$ cat config.mk
export PLATFORM = asap7
export DESIGN_NAME = instruction_fetch_stage
export DESIGN_NICKNAME = d
export VERILOG_FILES = /design/src/rtl/instruction_fetch_stage.sv
export SDC_FILE = /design/constraint.sdc
export NUM_CORES = 2
export LEC_CHECK = 0
export BUFFER_PORTS_ARGS = -buffer_cell BUFx2_ASAP7_75t_R
export CORE_UTILIZATION = 60
export CORNER = TC
export CTS_CLUSTER_SIZE = 25
export DETAILED_ROUTE_END_ITERATION = 7
export GPL_TIMING_DRIVEN = 0
export PLACE_DENSITY = 0.81
export SLEW_MARGIN = 20
export SYNTH_ARGS = -nofsm -noshare
export SYNTH_HDL_FRONTEND = slang
export SYNTH_SLANG_ARGS = --single-unit
export TNS_END_PERCENT = 100
$ cat constraint.sdc
# times in ps, capacitances in fF
create_clock -name iClk -period 1964 [get_ports iClk]
set_input_delay 0 -clock iClk [delete_from_list [all_inputs] [get_ports iClk]]
set_output_delay 0 -clock iClk [all_outputs]
set_load 5 [all_outputs]
$ cat src/rtl/instruction_fetch_stage.sv
`default_nettype none
// ============================================================================
// Module   : instruction_fetch_stage
// Brief    : PC/fetch front stage with direct-mapped 2-bit BHT + BTB predictor.
// Revision : 1.0 - initial release
// ============================================================================
module instruction_fetch_stage #(
   parameter logic [31:0] RESET_PC = 32'h0000_0000,
   parameter int unsigned BHT_BITS = 6,
   parameter logic [31:0] NOP      = 32'h0000_0000
) (
   input  logic        iClk,
   input  logic        iRst,
   output logic [31:0] oImemAddr,
   output logic        oImemReq,
   input  logic [31:0] iImemData,
   input  logic        iImemReady,
   input  logic        iStall,
   input  logic        iHalt,
   input  logic        iRedirect,
   input  logic [31:0] iRedirectPC,
   input  logic        iUpdateEn,
   input  logic [31:0] iUpdatePC,
   input  logic        iUpdateTaken,
   input  logic [31:0] iUpdateTarget,
   output logic [31:0] oInstruction,
   output logic [31:0] oNextPC,
   output logic        oBranchPredict,
   output logic        oValid
);
   localparam int unsigned ENTRIES = 1 << BHT_BITS;
   localparam int unsigned TAG_W   = 32 - BHT_BITS;

   typedef enum logic [0:0] {
      FETCH  = 1'b0,
      HALTED = 1'b1
   } state_t;

   state_t      state_q, state_d;
   logic [31:0] pc_q, pc_d;
   logic [31:0] instr_q, instr_d;
   logic [31:0] next_pc_q, next_pc_d;
   logic        pred_q, pred_d;
   logic        valid_q, valid_d;

   logic [1:0]       cnt_q        [ENTRIES];
   logic             btb_valid_q  [ENTRIES];
   logic [TAG_W-1:0] btb_tag_q    [ENTRIES];
   logic [31:0]      btb_target_q [ENTRIES];

   logic [BHT_BITS-1:0] lookup_idx;
   logic [BHT_BITS-1:0] update_idx;
   logic                predict_taken;
   logic [31:0]         predicted_pc;
   logic [1:0]          cnt_upd;
   logic                req;
   logic                accept;

   assign lookup_idx    = pc_q[BHT_BITS-1:0];
   assign update_idx    = iUpdatePC[BHT_BITS-1:0];
   assign predict_taken = cnt_q[lookup_idx][1] && btb_valid_q[lookup_idx] &&
                          (btb_tag_q[lookup_idx] == pc_q[31:BHT_BITS]);
   assign predicted_pc  = predict_taken ? btb_target_q[lookup_idx] : pc_q + 32'd1;

   // A halting cycle already issues no request so the output takes a bubble.
   assign req    = (state_q == FETCH) && !iStall && !iHalt;
   assign accept = req && iImemReady && !iRedirect;

   assign oImemAddr      = pc_q;
   assign oImemReq       = req;
   assign oInstruction   = instr_q;
   assign oNextPC        = next_pc_q;
   assign oBranchPredict = pred_q;
   assign oValid         = valid_q;

   always_comb begin
      cnt_upd = cnt_q[update_idx];
      if (iUpdateTaken) begin
         if (cnt_q[update_idx] != 2'b11) cnt_upd = cnt_q[update_idx] + 2'd1;
      end else begin
         if (cnt_q[update_idx] != 2'b00) cnt_upd = cnt_q[update_idx] - 2'd1;
      end
   end

   always_comb begin
      state_d   = state_q;
      pc_d      = pc_q;
      instr_d   = instr_q;
      next_pc_d = next_pc_q;
      pred_d    = pred_q;
      valid_d   = valid_q;
      if (iRedirect) begin
         state_d   = FETCH;
         pc_d      = iRedirectPC;
         instr_d   = NOP;
         next_pc_d = 32'd0;
         pred_d    = 1'b0;
         valid_d   = 1'b0;
      end else if (accept) begin
         pc_d      = predicted_pc;
         instr_d   = iImemData;
         next_pc_d = pc_q + 32'd1;
         pred_d    = predict_taken;
         valid_d   = 1'b1;
      end else begin
         if (!iStall) begin
            instr_d = NOP;
            pred_d  = 1'b0;
            valid_d = 1'b0;
         end
         if (iHalt) state_d = HALTED;
      end
   end

   always_ff @(posedge iClk or posedge iRst) begin
      if (iRst) begin
         state_q   <= FETCH;
         pc_q      <= RESET_PC;
         instr_q   <= NOP;
         next_pc_q <= 32'd0;
         pred_q    <= 1'b0;
         valid_q   <= 1'b0;
      end else begin
         state_q   <= state_d;
         pc_q      <= pc_d;
         instr_q   <= instr_d;
         next_pc_q <= next_pc_d;
         pred_q    <= pred_d;
         valid_q   <= valid_d;
      end
   end

   always_ff @(posedge iClk or posedge iRst) begin
      if (iRst) begin
         for (int i = 0; i < ENTRIES; i++) begin
            cnt_q[i]       <= 2'b01;
            btb_valid_q[i] <= 1'b0;
         end
      end else if (iUpdateEn) begin
         cnt_q[update_idx] <= cnt_upd;
         if (iUpdateTaken) btb_valid_q[update_idx] <= 1'b1;
      end
   end

   // Tag/target are qualified by btb_valid_q, so they need no reset.
   always_ff @(posedge iClk) begin
      if (iUpdateEn && iUpdateTaken) begin
         btb_tag_q[update_idx]    <= iUpdatePC[31:BHT_BITS];
         btb_target_q[update_idx] <= iUpdateTarget;
      end
   end
endmodule
`default_nettype wire

$ cat asap7_excerpts/config.mk
# Excerpt of asap7/config.mk
# The design's config.mk overrides what is set with ?=.
export DONT_USE_CELLS          = *x1p*_ASAP7* *xp*_ASAP7*
export DONT_USE_CELLS          += SDF* ICG*
export IO_PLACER_H             ?= M4
export IO_PLACER_V             ?= M5
export PLACE_DENSITY ?= 0.60
export MIN_ROUTING_LAYER       ?= M2
export MIN_CLK_ROUTING_LAYER   ?= M4
export MAX_ROUTING_LAYER       ?= M7
$ cat asap7_excerpts/tech.lef
# Excerpt of asap7/lef/asap7_tech_1x_201209.lef
LAYER M1
  TYPE ROUTING ;
  DIRECTION VERTICAL ;
  PITCH 0.036 ;
  WIDTH 0.018 ;
END M1
LAYER M2
  TYPE ROUTING ;
  DIRECTION HORIZONTAL ;
  WIDTH 0.018 ;
  PITCH 0.045 0.036 ;
END M2
LAYER M3
  TYPE ROUTING ;
  DIRECTION VERTICAL ;
  PITCH 0.036 ;
  WIDTH 0.018 ;
END M3
LAYER M4
  TYPE ROUTING ;
  DIRECTION HORIZONTAL ;
  PITCH 0.048 ;
  WIDTH 0.024 ;
END M4
LAYER M5
  TYPE ROUTING ;
  DIRECTION VERTICAL ;
  PITCH 0.048 ;
  WIDTH 0.024 ;
END M5
LAYER M6
  TYPE ROUTING ;
  DIRECTION HORIZONTAL ;
  PITCH 0.064 ;
  WIDTH 0.032 ;
END M6
LAYER M7
  TYPE ROUTING ;
  DIRECTION VERTICAL ;
  PITCH 0.064 ;
  WIDTH 0.032 ;
  TYPE ROUTING ;
  DIRECTION VERTICAL ;
END M7
# Excerpt of asap7/lef/asap7sc7p5t_28_R_1x_220121a.lef
SITE asap7sc7p5t
  CLASS CORE ;
  SIZE 0.054 BY 0.270 ;
END asap7sc7p5t
$ cat asap7_excerpts/setRC.tcl
# Excerpt of asap7/setRC.tcl
# Resistance in kohm and capacitance in fF, per um of wire. Final timing uses extracted values instead.
set_layer_rc -layer M2 -resistance 4.62311E-02 -capacitance 1.84542E-01
set_layer_rc -layer M3 -resistance 3.63251E-02 -capacitance 1.53955E-01
set_layer_rc -layer M4 -resistance 2.03083E-02 -capacitance 1.89434E-01
set_layer_rc -layer M5 -resistance 1.93005E-02 -capacitance 1.71593E-01
set_layer_rc -layer M6 -resistance 1.18619E-02 -capacitance 1.76146E-01
set_layer_rc -layer M7 -resistance 1.25311E-02 -capacitance 1.47030E-01
set_wire_rc -signal -resistance 3.23151E-02 -capacitance 1.73323E-01
set_wire_rc -clock -resistance 5.13971E-02 -capacitance 1.44549E-01
$ cat asap7_excerpts/cells.lib
/* Excerpt of the cell library that the flow read, with its values unchanged. Cells: for some kinds
   of gate, the type with the most instances after synthesis. Some cells of the worst setup path
   after layout are included. Some of that path's arcs have their delay table, with only the index
   points near the path's slews and loads. Where several tables fit an arc's edges, the slowest sets
   its delay; tables that set no delay on this path are left out. Units and nominal conditions, the
   same in each file, are given once. Other cells, attributes and tables are omitted. */
/* asap7/lib/NLDM/asap7sc7p5t_AO_RVT_TT_nldm_211120.lib.gz */
library (asap7sc7p5t_AO_RVT_TT_nldm_211120) {
  delay_model : table_lookup;
  capacitive_load_unit (1,ff);
  leakage_power_unit : "1pW";
  time_unit : "1ps";
  voltage_unit : "1V";
  nom_temperature : 25;
  nom_voltage : 0.7;
  operating_conditions (PVT_0P7V_25C) {
    process : 1;
    temperature : 25;
    voltage : 0.7;
  }
  lu_table_template (delay_template_7x7_x1) {
    variable_1 : input_net_transition;
    variable_2 : total_output_net_capacitance;
  }
  cell (AO21x1_ASAP7_75t_R) {
    area : 0.08748;
    leakage_power () {
      value : 121.333;
    }
    pin (Y) {
      direction : output;
      function : "(A1 * A2) + (B)";
    }
    pin (A1) {
      direction : input;
      capacitance : 0.556025;
      rise_capacitance : 0.556025;
      fall_capacitance : 0.547479;
    }
    pin (A2) {
      direction : input;
      capacitance : 0.57002;
      rise_capacitance : 0.57002;
      fall_capacitance : 0.56961;
    }
    pin (B) {
      direction : input;
      capacitance : 0.570737;
      rise_capacitance : 0.56451;
      fall_capacitance : 0.570737;
    }
  }
  cell (AOI22x1_ASAP7_75t_R) {
    area : 0.1458;
    pin (Y) {
      direction : output;
      function : "(!A1 * !B1) + (!A1 * !B2) + (!A2 * !B1) + (!A2 * !B2)";
      timing () {
        related_pin : "A2";
        timing_sense : negative_unate;
        timing_type : combinational;
        when : "(A1 * !B1 * B2)";
        cell_fall (delay_template_7x7_x1) {
          index_1 ("5, 10, 20");
          index_2 ("0.72, 1.44, 2.88");
          values ( \
            "8.11126, 10.2466, 14.4667", \
            "9.60093, 11.8337, 16.0392", \
            "12.1811, 14.8723, 19.2558" \
          );
        }
      }
    }
    pin (A1) {
      direction : input;
      capacitance : 1.07125;
      rise_capacitance : 1.07125;
      fall_capacitance : 1.05369;
    }
    pin (A2) {
      direction : input;
      capacitance : 1.20547;
      rise_capacitance : 1.20541;
      fall_capacitance : 1.20547;
    }
    pin (B1) {
      direction : input;
      capacitance : 0.977455;
      rise_capacitance : 0.977455;
      fall_capacitance : 0.976512;
    }
    pin (B2) {
      direction : input;
      capacitance : 1.12135;
      rise_capacitance : 1.10734;
      fall_capacitance : 1.12135;
    }
  }
}
/* asap7/lib/NLDM/asap7sc7p5t_INVBUF_RVT_TT_nldm_220122.lib.gz */
library (asap7sc7p5t_INVBUF_RVT_TT_nldm_211120) {
  lu_table_template (delay_template_7x7_x1) {
    variable_1 : input_net_transition;
    variable_2 : total_output_net_capacitance;
  }
  cell (BUFx2_ASAP7_75t_R) {
    area : 0.0729;
    pin (Y) {
      direction : output;
      function : "A";
      timing () {
        related_pin : "A";
        timing_sense : positive_unate;
        timing_type : combinational;
        cell_fall (delay_template_7x7_x1) {
          index_1 ("20, 40, 80");
          index_2 ("1.44, 2.88, 5.76");
          values ( \
            "23.8343, 26.8191, 32.0155", \
            "30.2713, 33.4216, 38.7057", \
            "39.1506, 42.5447, 48.1008" \
          );
        }
      }
    }
    pin (A) {
      direction : input;
      capacitance : 0.534279;
      rise_capacitance : 0.534279;
      fall_capacitance : 0.53423;
    }
  }
}
/* asap7/lib/NLDM/asap7sc7p5t_OA_RVT_TT_nldm_211120.lib.gz */
library (asap7sc7p5t_OA_RVT_TT_nldm_211120) {
  lu_table_template (delay_template_7x7_x1) {
    variable_1 : input_net_transition;
    variable_2 : total_output_net_capacitance;
  }
  cell (OAI22x1_ASAP7_75t_R) {
    area : 0.1458;
    pin (Y) {
      direction : output;
      function : "(!A1 * !A2) + (!B1 * !B2)";
      timing () {
        related_pin : "B2";
        timing_sense : negative_unate;
        timing_type : combinational;
        when : "(A1 * !A2 * !B1)";
        cell_fall (delay_template_7x7_x1) {
          index_1 ("80, 160, 320");
          index_2 ("0.72, 1.44");
          values ( \
            "19.5935, 23.2211", \
            "24.567, 29.4779", \
            "29.9538, 36.7092" \
          );
        }
      }
    }
    pin (A1) {
      direction : input;
      capacitance : 1.07027;
      rise_capacitance : 1.05422;
      fall_capacitance : 1.07027;
    }
    pin (A2) {
      direction : input;
      capacitance : 1.2082;
      rise_capacitance : 1.2082;
      fall_capacitance : 1.20629;
    }
    pin (B1) {
      direction : input;
      capacitance : 0.978748;
      rise_capacitance : 0.977069;
      fall_capacitance : 0.978748;
    }
    pin (B2) {
      direction : input;
      capacitance : 1.12179;
      rise_capacitance : 1.12179;
      fall_capacitance : 1.1063;
    }
  }
}
/* asap7/lib/NLDM/asap7sc7p5t_SEQ_RVT_TT_nldm_220123.lib */
library (asap7sc7p5t_SEQ_RVT_TT_nldm_220123) {
  lu_table_template (delay_template_7x7) {
    variable_1 : input_net_transition;
    variable_2 : total_output_net_capacitance;
  }
  cell (DFFASRHQNx1_ASAP7_75t_R) {
    area : 0.37908;
    pin (QN) {
      direction : output;
      function : "IQN";
      timing () {
        related_pin : "CLK";
        timing_sense : non_unate;
        timing_type : rising_edge;
        cell_rise (delay_template_7x7) {
          index_1 ("10, 20");
          index_2 ("5.76, 11.52, 23.04");
          values ( \
            "80.8384, 105.117, 151.12", \
            "84.197, 108.496, 154.343" \
          );
        }
      }
    }
    pin (CLK) {
      direction : input;
      capacitance : 0.462899;
      rise_capacitance : 0.462899;
      fall_capacitance : 0.461096;
    }
    pin (D) {
      direction : input;
      capacitance : 0.561679;
      rise_capacitance : 0.561679;
      fall_capacitance : 0.558755;
    }
    pin (RESETN) {
      direction : input;
      capacitance : 0.73979;
      rise_capacitance : 0.73979;
      fall_capacitance : 0.737324;
    }
    pin (SETN) {
      direction : input;
      capacitance : 1.07945;
      rise_capacitance : 1.07724;
      fall_capacitance : 1.07945;
    }
    ff (IQN,IQNN) {
      clear : "!SETN";
      clocked_on : "CLK";
      next_state : "!D";
      preset : "!RESETN";
    }
  }
  cell (DFFHQNx1_ASAP7_75t_R) {
    area : 0.2916;
    leakage_power () {
      value : 229.737;
    }
    pin (QN) {
      direction : output;
      function : "IQN";
    }
    pin (CLK) {
      direction : input;
      capacitance : 0.474736;
      rise_capacitance : 0.474467;
      fall_capacitance : 0.474736;
    }
    pin (D) {
      direction : input;
      capacitance : 0.558822;
      rise_capacitance : 0.558822;
      fall_capacitance : 0.555706;
    }
    ff (IQN,IQNN) {
      clocked_on : "CLK";
      next_state : "!D";
    }
  }
}
/* asap7/lib/NLDM/asap7sc7p5t_SIMPLE_RVT_TT_nldm_211120.lib.gz */
library (asap7sc7p5t_SIMPLE_RVT_TT_nldm_211120) {
  lu_table_template (delay_template_7x7_x1) {
    variable_1 : input_net_transition;
    variable_2 : total_output_net_capacitance;
  }
  cell (AND5x1_ASAP7_75t_R) {
    area : 0.11664;
    pin (Y) {
      direction : output;
      function : "(A * B * C * D * E)";
      timing () {
        related_pin : "E";
        timing_sense : positive_unate;
        timing_type : combinational;
        cell_rise (delay_template_7x7_x1) {
          index_1 ("80, 160");
          index_2 ("5.76, 11.52");
          values ( \
            "69.8445, 93.4479", \
            "75.2529, 99.0913" \
          );
        }
      }
    }
    pin (A) {
      direction : input;
      capacitance : 0.515454;
      rise_capacitance : 0.513543;
      fall_capacitance : 0.515454;
    }
    pin (B) {
      direction : input;
      capacitance : 0.467662;
      rise_capacitance : 0.467662;
      fall_capacitance : 0.45698;
    }
    pin (C) {
      direction : input;
      capacitance : 0.466734;
      rise_capacitance : 0.466734;
      fall_capacitance : 0.454886;
    }
    pin (D) {
      direction : input;
      capacitance : 0.468173;
      rise_capacitance : 0.468173;
      fall_capacitance : 0.455267;
    }
    pin (E) {
      direction : input;
      capacitance : 0.505024;
      rise_capacitance : 0.505024;
      fall_capacitance : 0.491115;
    }
  }
  cell (NAND2x1_ASAP7_75t_R) {
    area : 0.08748;
    pin (Y) {
      direction : output;
      function : "(!A) + (!B)";
      timing () {
        related_pin : "B";
        timing_sense : negative_unate;
        timing_type : combinational;
        cell_rise (delay_template_7x7_x1) {
          index_1 ("10, 20, 40");
          index_2 ("5.76, 11.52, 23.04");
          values ( \
            "30.5922, 53.3917, 98.8044", \
            "34.1504, 57.0868, 102.469", \
            "41.8162, 64.6018, 110.272" \
          );
        }
      }
    }
    pin (A) {
      direction : input;
      capacitance : 0.990183;
      rise_capacitance : 0.990183;
      fall_capacitance : 0.953971;
    }
    pin (B) {
      direction : input;
      capacitance : 0.990331;
      rise_capacitance : 0.988843;
      fall_capacitance : 0.990331;
    }
  }
  cell (NOR2x1_ASAP7_75t_R) {
    area : 0.08748;
    leakage_power () {
      value : 82.0628;
    }
    pin (Y) {
      direction : output;
      function : "(!A * !B)";
    }
    pin (A) {
      direction : input;
      capacitance : 1.00136;
      rise_capacitance : 0.963743;
      fall_capacitance : 1.00136;
    }
    pin (B) {
      direction : input;
      capacitance : 1.01718;
      rise_capacitance : 1.01718;
      fall_capacitance : 1.01471;
    }
  }
  cell (OR3x1_ASAP7_75t_R) {
    area : 0.08748;
    pin (Y) {
      direction : output;
      function : "(A) + (B) + (C)";
      timing () {
        related_pin : "C";
        timing_sense : positive_unate;
        timing_type : combinational;
        cell_fall (delay_template_7x7_x1) {
          index_1 ("10, 20");
          index_2 ("0.72, 1.44");
          values ( \
            "29.074, 32.6708", \
            "31.1625, 34.7543" \
          );
        }
      }
    }
    pin (A) {
      direction : input;
      capacitance : 0.591509;
      rise_capacitance : 0.591509;
      fall_capacitance : 0.589412;
    }
    pin (B) {
      direction : input;
      capacitance : 0.553062;
      rise_capacitance : 0.541743;
      fall_capacitance : 0.553062;
    }
    pin (C) {
      direction : input;
      capacitance : 0.553348;
      rise_capacitance : 0.540973;
      fall_capacitance : 0.553348;
    }
  }
}
After elaboration in Yosys (flattened, before gate mapping)
Memory sizes are Yosys's and may differ from the RTL's.
Index checks and enable logic that the tools add are counted.
{"block": "word_totals", "register_bits": 291, "latch_bits": 0, "ramBits": 3712, "romBits": 0, "output_inout_bits": 99, "word_cells": 201, "memories": 2}
{"block": "op_classes", "add_sub_neg": 3, "n_mul": 0, "n_div": 0, "order_cmp": 3, "eq_ne": 4, "shifts": 0, "muxes": 35, "bitwise": 4, "n_reduce_logical": 16}
{"memory": "btb_target_q", "words": 64, "word_bits": 32, "read_ports": 1, "rd_ports_with_merged_regs": 0, "write_ports": 1, "line_no": "49", "text": "logic [31:0] btb_target_q [ENTRIES];"}
{"memory": "btb_tag_q", "words": 64, "word_bits": 26, "read_ports": 1, "rd_ports_with_merged_regs": 0, "write_ports": 1, "line_no": "48", "text": "logic [TAG_W-1:0] btb_tag_q [ENTRIES];"}
{"cell": "32-bit two-way mux", "n": 8}
{"cell": "128-bit bitwise mux", "n": 1}
{"cell": "64-bit bitwise OR", "n": 1}
{"cell": "32-bit by 1-bit adder with 32-bit output (second input constant)", "n": 1}
{"cell": "26-bit == test", "n": 1}
{"cell": "2-bit binary-select mux with 6-bit select", "n": 2}
{"cell": "2-bit two-way mux", "n": 8}
{"cell": "7-bit >= comparator (second input constant)", "n": 2}
{"cell": "6-bit inverter with 7-bit output", "n": 2}
{"cell": "1-bit two-way mux", "n": 13}
{"cell": "2-bit demux with 6-bit select", "n": 1}
{"cell": "1-bit logical AND", "n": 8}
{"cell": "7-bit by 1-bit < comparator with 1-bit output (second input constant)", "n": 1}
{"cell": "1-bit binary-select mux with 6-bit select", "n": 1}
{"cell": "1-bit demux with 6-bit select", "n": 1}
{"cell": "2-bit nonzero test", "n": 3}
{"cell": "2-bit != test (second input constant)", "n": 2}
{"cell": "2-bit AND reduction", "n": 2}
{"cell": "1-bit logical NOT", "n": 3}
{"cell": "3-bit by 1-bit != test with 1-bit output (second input constant)", "n": 1}
{"cell": "2-bit by 1-bit adder with 2-bit output (second input constant)", "n": 1}
{"cell": "2-bit by 1-bit subtractor with 2-bit output (second input constant)", "n": 1}
{"cell": "1-bit inverter", "n": 1}

Longest topological paths before layout
{"block": "depth", "ltp_word": 9, "depth_mapped": 18, "depth_no_buf": 11}

Worst setup path before layout
Ideal clock, no wire load.
{"block": "synth_path", "path_type": "register to register", "start": "reg pc_q[0], in the netlist oImemAddr[0]", "end": "reg pc_q[28], in the netlist oImemAddr[28]", "setup_time_ps": 19.0, "arrival_time_ps": 546.5, "t_required_ps": 1945.0, "slack_ps": 1398.5, "path_stages_with_launch": 17, "period_less_slack_ps": 565.5, "cell_sequence": "DFFASRHQNx1 BUFx3 BUFx2 BUFx2 BUFx2 BUFx2 BUFx2 BUFx2 BUFx2 BUFx2 OA22x2 OA211x2 AO21x1 OA211x2 OR3x1 NAND3x1 AO31x2"}
{"block": "synth_via", "elab_chain_len": 9}
{"element": "start: declaration", "line_no": "40", "text": "logic [31:0] pc_q, pc_d;"}
{"element": "start signal: assignment", "line_no": "125", "text": "pc_q <= pc_d;"}
{"element": "parallel branches: the longest is 6 deep, another holds memory 64 x 26 bit"}
{"element": "32-bit two-way mux *", "line_no": "63", "text": "assign predicted_pc = predict_taken ? btb_target_q[lookup_idx] : pc_q + 32'd1;"}
{"element": "32-bit two-way mux *", "line_no": "99", "text": "end else if (accept) begin"}
{"element": "32-bit two-way mux *", "line_no": "92", "text": "if (iRedirect) begin"}
Every way passes the cells marked *. The select of a mux whose other input is x is not followed.
A chain may end at the register's enable or synchronous reset.

Worst setup path after layout
{"block": "layout_path", "start": "reg pc_q[0], in the netlist oImemAddr[0]", "end": "reg pc_q[9], in the netlist oImemAddr[9]"}
Same word-level chain as after synthesis.

Use of the excerpt's cells after synthesis
{"cell_type": "AO21x1", "n": 3859, "area_um2": 337.585}
{"cell_type": "DFFHQNx1", "n": 3712, "area_um2": 1082.419}
{"cell_type": "NOR2x1", "n": 2125, "area_um2": 185.895}
{"cell_type": "BUFx2", "n": 2097, "area_um2": 152.871}
{"cell_type": "NAND2x1", "n": 1748, "area_um2": 152.915}
{"cell_type": "OR3x1", "n": 333, "area_um2": 29.131}
{"cell_type": "DFFASRHQNx1", "n": 291, "area_um2": 110.312}
{"cell_type": "OAI22x1", "n": 107, "area_um2": 15.601}
{"cell_type": "AOI22x1", "n": 47, "area_um2": 6.853}
{"cell_type": "AND5x1", "n": 27, "area_um2": 3.149}
{"cell_type": "types not in the excerpt (31)", "n": 6372, "area_um2": 610.056}
{"cell_type": "total", "n": 20718, "area_um2": 2686.788}

Worst setup path after layout, arc by arc
With extracted wires. A load is pins plus wire; the timer also models wire resistance, so a delay can differ from the table's value at that load.
{"block": "layout_launch", "path_type": "register to register", "launch_clk_at_ps": 147.1}
{"cell_type": "DFFASRHQNx1", "pins": "CLK to QN", "edge_in_out": "rise to rise", "input_wire_delay_ps": 0.0, "in_slew_ps": 16.7, "fanout": 3, "load_cap_fF": 7.07, "cell_delay_ps": 87.5, "out_arrival_ps": 234.6}
{"cell_type": "BUFx3", "pins": "A to Y", "edge_in_out": "rise to rise", "input_wire_delay_ps": 2.7, "in_slew_ps": 78.0, "fanout": 10, "load_cap_fF": 16.54, "cell_delay_ps": 48.4, "out_arrival_ps": 285.7}
{"cell_type": "BUFx2", "pins": "A to Y", "edge_in_out": "rise to rise", "input_wire_delay_ps": 13.0, "in_slew_ps": 70.2, "fanout": 10, "load_cap_fF": 6.04, "cell_delay_ps": 43.2, "out_arrival_ps": 341.9}
{"cell_type": "BUFx2", "pins": "A to Y", "edge_in_out": "rise to rise", "input_wire_delay_ps": 0.5, "in_slew_ps": 32.3, "fanout": 10, "load_cap_fF": 30.64, "cell_delay_ps": 68.5, "out_arrival_ps": 410.8}
{"cell_type": "BUFx2", "pins": "A to Y", "edge_in_out": "rise to rise", "input_wire_delay_ps": 28.9, "in_slew_ps": 175.9, "fanout": 10, "load_cap_fF": 17.87, "cell_delay_ps": 77.1, "out_arrival_ps": 516.9}
{"cell_type": "BUFx2", "pins": "A to Y", "edge_in_out": "rise to rise", "input_wire_delay_ps": 8.3, "in_slew_ps": 92.9, "fanout": 10, "load_cap_fF": 17.48, "cell_delay_ps": 64.4, "out_arrival_ps": 589.6}
{"cell_type": "BUFx2", "pins": "A to Y", "edge_in_out": "rise to rise", "input_wire_delay_ps": 3.0, "in_slew_ps": 89.6, "fanout": 10, "load_cap_fF": 20.96, "cell_delay_ps": 70.4, "out_arrival_ps": 663.0}
{"cell_type": "BUFx2", "pins": "A to Y", "edge_in_out": "rise to rise", "input_wire_delay_ps": 8.6, "in_slew_ps": 108.2, "fanout": 10, "load_cap_fF": 22.73, "cell_delay_ps": 74.3, "out_arrival_ps": 745.8}
{"cell_type": "BUFx2", "pins": "A to Y", "edge_in_out": "rise to rise", "input_wire_delay_ps": 1.5, "in_slew_ps": 115.8, "fanout": 10, "load_cap_fF": 24.04, "cell_delay_ps": 77.1, "out_arrival_ps": 824.5}
{"cell_type": "BUFx2", "pins": "A to Y", "edge_in_out": "rise to rise", "input_wire_delay_ps": 17.2, "in_slew_ps": 130.9, "fanout": 10, "load_cap_fF": 29.08, "cell_delay_ps": 77.7, "out_arrival_ps": 919.4}
{"cell_type": "OAI22x1", "pins": "B2 to Y", "edge_in_out": "rise to fall", "input_wire_delay_ps": 35.2, "in_slew_ps": 180.8, "fanout": 1, "load_cap_fF": 0.91, "cell_delay_ps": 26.6, "out_arrival_ps": 981.3}
{"cell_type": "OA211x2", "pins": "A1 to Y", "edge_in_out": "fall to fall", "input_wire_delay_ps": 0.1, "in_slew_ps": 34.3, "fanout": 1, "load_cap_fF": 0.65, "cell_delay_ps": 36.6, "out_arrival_ps": 1018.0}
{"cell_type": "OR3x1", "pins": "C to Y", "edge_in_out": "fall to fall", "input_wire_delay_ps": 0.0, "in_slew_ps": 14.9, "fanout": 1, "load_cap_fF": 0.78, "cell_delay_ps": 30.4, "out_arrival_ps": 1048.5}
{"cell_type": "AO21x1", "pins": "A2 to Y", "edge_in_out": "fall to fall", "input_wire_delay_ps": 0.1, "in_slew_ps": 14.3, "fanout": 1, "load_cap_fF": 3.09, "cell_delay_ps": 30.1, "out_arrival_ps": 1078.6}
{"cell_type": "NAND2x1", "pins": "B to Y", "edge_in_out": "fall to rise", "input_wire_delay_ps": 1.0, "in_slew_ps": 28.5, "fanout": 1, "load_cap_fF": 11.29, "cell_delay_ps": 56.5, "out_arrival_ps": 1136.1}
{"cell_type": "AND5x1", "pins": "E to Y", "edge_in_out": "rise to rise", "input_wire_delay_ps": 6.7, "in_slew_ps": 114.2, "fanout": 1, "load_cap_fF": 3.80, "cell_delay_ps": 63.8, "out_arrival_ps": 1206.5}
{"cell_type": "AO21x1", "pins": "B to Y", "edge_in_out": "rise to rise", "input_wire_delay_ps": 1.0, "in_slew_ps": 44.3, "fanout": 1, "load_cap_fF": 1.54, "cell_delay_ps": 26.7, "out_arrival_ps": 1234.3}
{"cell_type": "AOI22x1", "pins": "A2 to Y", "edge_in_out": "rise to fall", "input_wire_delay_ps": 0.2, "in_slew_ps": 18.8, "fanout": 1, "load_cap_fF": 0.77, "cell_delay_ps": 12.0, "out_arrival_ps": 1246.5}
{"cell_type": "BUFx2", "pins": "A to Y", "edge_in_out": "fall to fall", "input_wire_delay_ps": 0.1, "in_slew_ps": 22.4, "fanout": 1, "load_cap_fF": 0.82, "cell_delay_ps": 23.3, "out_arrival_ps": 1269.8}
{"block": "layout_path_end", "arrival_time_ps": 1269.9, "t_required_ps": 2108.6, "slack_ps": 838.7}

==> out/qor.txt <==
Hold_buf cts -> 1142
Clock transition at the registers of the reported paths -> 18 ps
Most frequent cell after synthesis -> AO21x1
H-tree Lvls -> 4
Initial core utilization -> 60.3%
Cts bufs inserted -> 209
Worst Max-Slew Pin Slew -> 281 ps
Crit path capture type -> register
M2 Use GR -> 60.6%
Final Hold Viols -> 0
Leak Pwr -> 2.70 uW
CP cell instances -> BUFx3, BUFx2, BUFx2, BUFx2, BUFx2, BUFx2, BUFx2, BUFx2, BUFx2, OAI22x1, OA211x2, OR3x1, AO21x1, NAND2x1, AND5x1, AO21x1, AOI22x1, BUFx2
Post-synthesis cell type count -> 41
CP required -> 2109 ps
Share of the synthesized area in the top cell type -> 40.3%
WS Path Type -> reg2reg
Non-Filler Instances -> 23457
Routed length on M4 -> 43.7 mm
Commonest cells post-synth -> AO21x1, DFFHQNx1, NOR2x1
Core Rows -> 247
Vias in the first global route -> 201197
Postcts setup bufs -> 0
M2 Wirelength -> 28.8 mm
Crit Path Max Fanout -> 10
DR WL M3 -> 54.9 mm
Async SR Flop Fraction -> 7.27%
Critical Path Source Type -> register
Post-synth top area cell -> DFFHQNx1
I/O pin total -> 235
Post-synthesis xor/xnor area fraction -> 0.257%
Most frequent CP cell -> BUFx2
CP max stage cell -> DFFASRHQNx1
Proportion of layout cells with a drive suffix above 1 -> 32.4%
Fin Clk Skew -> 17.2 ps
Status -> complete, no violations
Fillers -> 21965
Tmin final -> 1125 ps
DRC Markers -> 0
Slew margin rel. -> 12.2%
Post-Syn Area -> 2690 um2
Syn_area_per_cell -> 0.130 um2
Via density per instance -> 11.6
Layout area overhead -> 9.28%
Worst Hold Class -> in2reg
Maximum vdd drop -> 1.41 mV
Pwr Density -> 2310 nW/um2
Initial drt markers -> 12958
First-pass iteration count of the detailed router -> 8
Clock buffer depth -> 4
Post-synthesis compound-gate area fraction -> 27.5%
Gpl congestion -> 0.861
GR Overflow Total -> 0
Utilization after layout -> 65.9%
First-pass GRT wire length -> 193 mm
Final worst-path cycle share -> 57.3%
CTS tree -> built
Port Buffers -> 173
Detailed-route wire length -> 160 mm
# Max-Cap Violations -> 0
Core region area -> 4460 um2
Max frequency -> 0.889 GHz
Resized cells post-CTS -> 0
Synth Flop Type -> DFFHQNx1
Post-DRT Antenna Nets -> 0
Sequential share of the synthesized area -> 44.4%
Skew-Pair Late Insertion Delay -> 154 ps
Arr. time, crit path -> 1270 ps
Endpoints failing setup -> 0
Placed insts -> 21933
M3 Usage GRT -> 57.8%
Synthesized-area fraction occupied by adder cells -> 0.00977%
Syn Inst Count -> 20718
Largest family of logic cells by synthesized area -> compound AO/OA/AOI/OAI gates
Drt wl/cell -> 6.82 um
Clk sinks -> 4003
Vias -> 272803
Die Y -> 68.9 um
HPWL after DPL -> 108 mm
Final setup TNS -> 0 ps
Synth top area cells -> DFFHQNx1, AO21x1, NOR2x1, NAND2x1, BUFx2
GRT M4 Usage -> 40.9%
Global route hottest layer -> M2
Largest net degree at the start of global routing -> 46
Slowest stage delay, CP -> 87 ps
Global-route usage over all layers -> 38.2%
Pwr Total -> 6770 uW
Simple-gate share of the synthesized area -> 20.2%
Ys Warns -> 1
Fin. max-slew vios -> 0
Fin nets -> 22679
Root buffer cell -> BUFx16f
Flops & latches, synth -> 4003
Diodes inserted -> 0
DIE WIDTH -> 68.9 um
RSZ-0062 raised after global routing -> no
Die ar. -> 4750 um2
-- per-layer routing --
metal | vias up | part of all wire [%]
M1 | 72977 | -
M2 | 129775 | 18
M3 | 46352 | 34
M4 | 17035 | 27
M5 | 6023 | 13
M6 | 641 | 6.4
M7 | - | 0.73
-- cells by family after synthesis --
kind of cell / Yosys count
DFF: 4003
adders and majority gates: 2
buffers and inverters: 3281
and+or+nand+nor: 6149
AOI/OAI and AO/OA: 7239
other: 1
xor gates and xnor gates: 43
-- registers in the layout, summed over array words and instances, names as in the netlist, 32 cells and up --
signal,cells
btb_target_q,2048
btb_valid_q,64
oImemAddr,32
oInstruction,32
oNextPC,32
btb_tag_q,1664
cnt_q,128
-- final timing paths --
kind | start | end | slack, ps | cells after the start
setup / recovery | oImemAddr[0] | oImemAddr[9] | 839 | 18
hold / removal | iUpdateTarget[21] | btb_target_q[17][21] | 19 | 8
setup reg to reg | oImemAddr[0] | oImemAddr[9] | 839 | 18
hold reg to reg | btb_target_q[34][20] | btb_target_q[34][20] | 53 | 1
max in group asynchronous | iRst | cnt_q[12] | 1543 | 17
min in group asynchronous | iRst | oInstruction[19] | 40 | 12
-- cells in the final DEF (no fill, tap or decap), drive strengths merged, types with 43 or more instances in the layout --
| cell | count |
|---|---|
| AND2 | 1171 |
| AND3 | 580 |
| AO21 | 3859 |
| AO22 | 123 |
| AO221 | 183 |
| AO32 | 54 |
| AOI21 | 136 |
| AOI22 | 47 |
| BUF | 3776 |
| DFFASRHQN | 291 |
| DFFHQN | 3712 |
| INV | 1206 |
| NAND2 | 1748 |
| NOR2 | 2125 |
| OA21 | 1209 |
| OA211 | 892 |
| OA22 | 89 |
| OAI21 | 369 |
| OAI22 | 107 |
| OR3 | 333 |
| OR4 | 78 |
| TIEHI | 291 |
| XNOR2 | 43 |
-- worst max-delay path: cells and delay by family, from the launching register on --
family | cells | cell delay, ps
AOI/OAI and AO/OA | 5 | 132
buffers and inverters | 10 | 624
DFF | 1 | 87
and+or+nand+nor | 3 | 151
-- stage by stage --
stage	cell area, um2	hold WS, ps	worst slack (ps)
3_3_place_gp	2730	23.0	116
6_report	2940	18.7	839
4_1_cts	2940	0.0115	948
2_1_floorplan	2700	6.30	751
5_1_grt	2940	17.5	917
3_5_place_dp	2740	16.6	981
-- report_power, final --
group	internal (uW)	leakage [uW]	total, uW	switching, uW
Clock	1260	0.181	2200	941
Sequential	2810	0.871	3010	204
Combinational	662	1.64	1560	896
-- area by class of cell --
class,count,area (um2),share of cell area [%]
Tap cell,743,21.7,0.738
Inverter,1174,51.4,1.75
Buffer,2107,154,5.24
Tie cell,291,12.7,0.433
Clock buffer,345,111,3.79
Sequential cell,4003,1190,40.6
Timing Repair Buffer,1324,99.0,3.37
Multi-Input combinational cell,13433,1290,43.9
Clock inverter,37,4.62,0.157
Power figures use the tool's default switching activity.
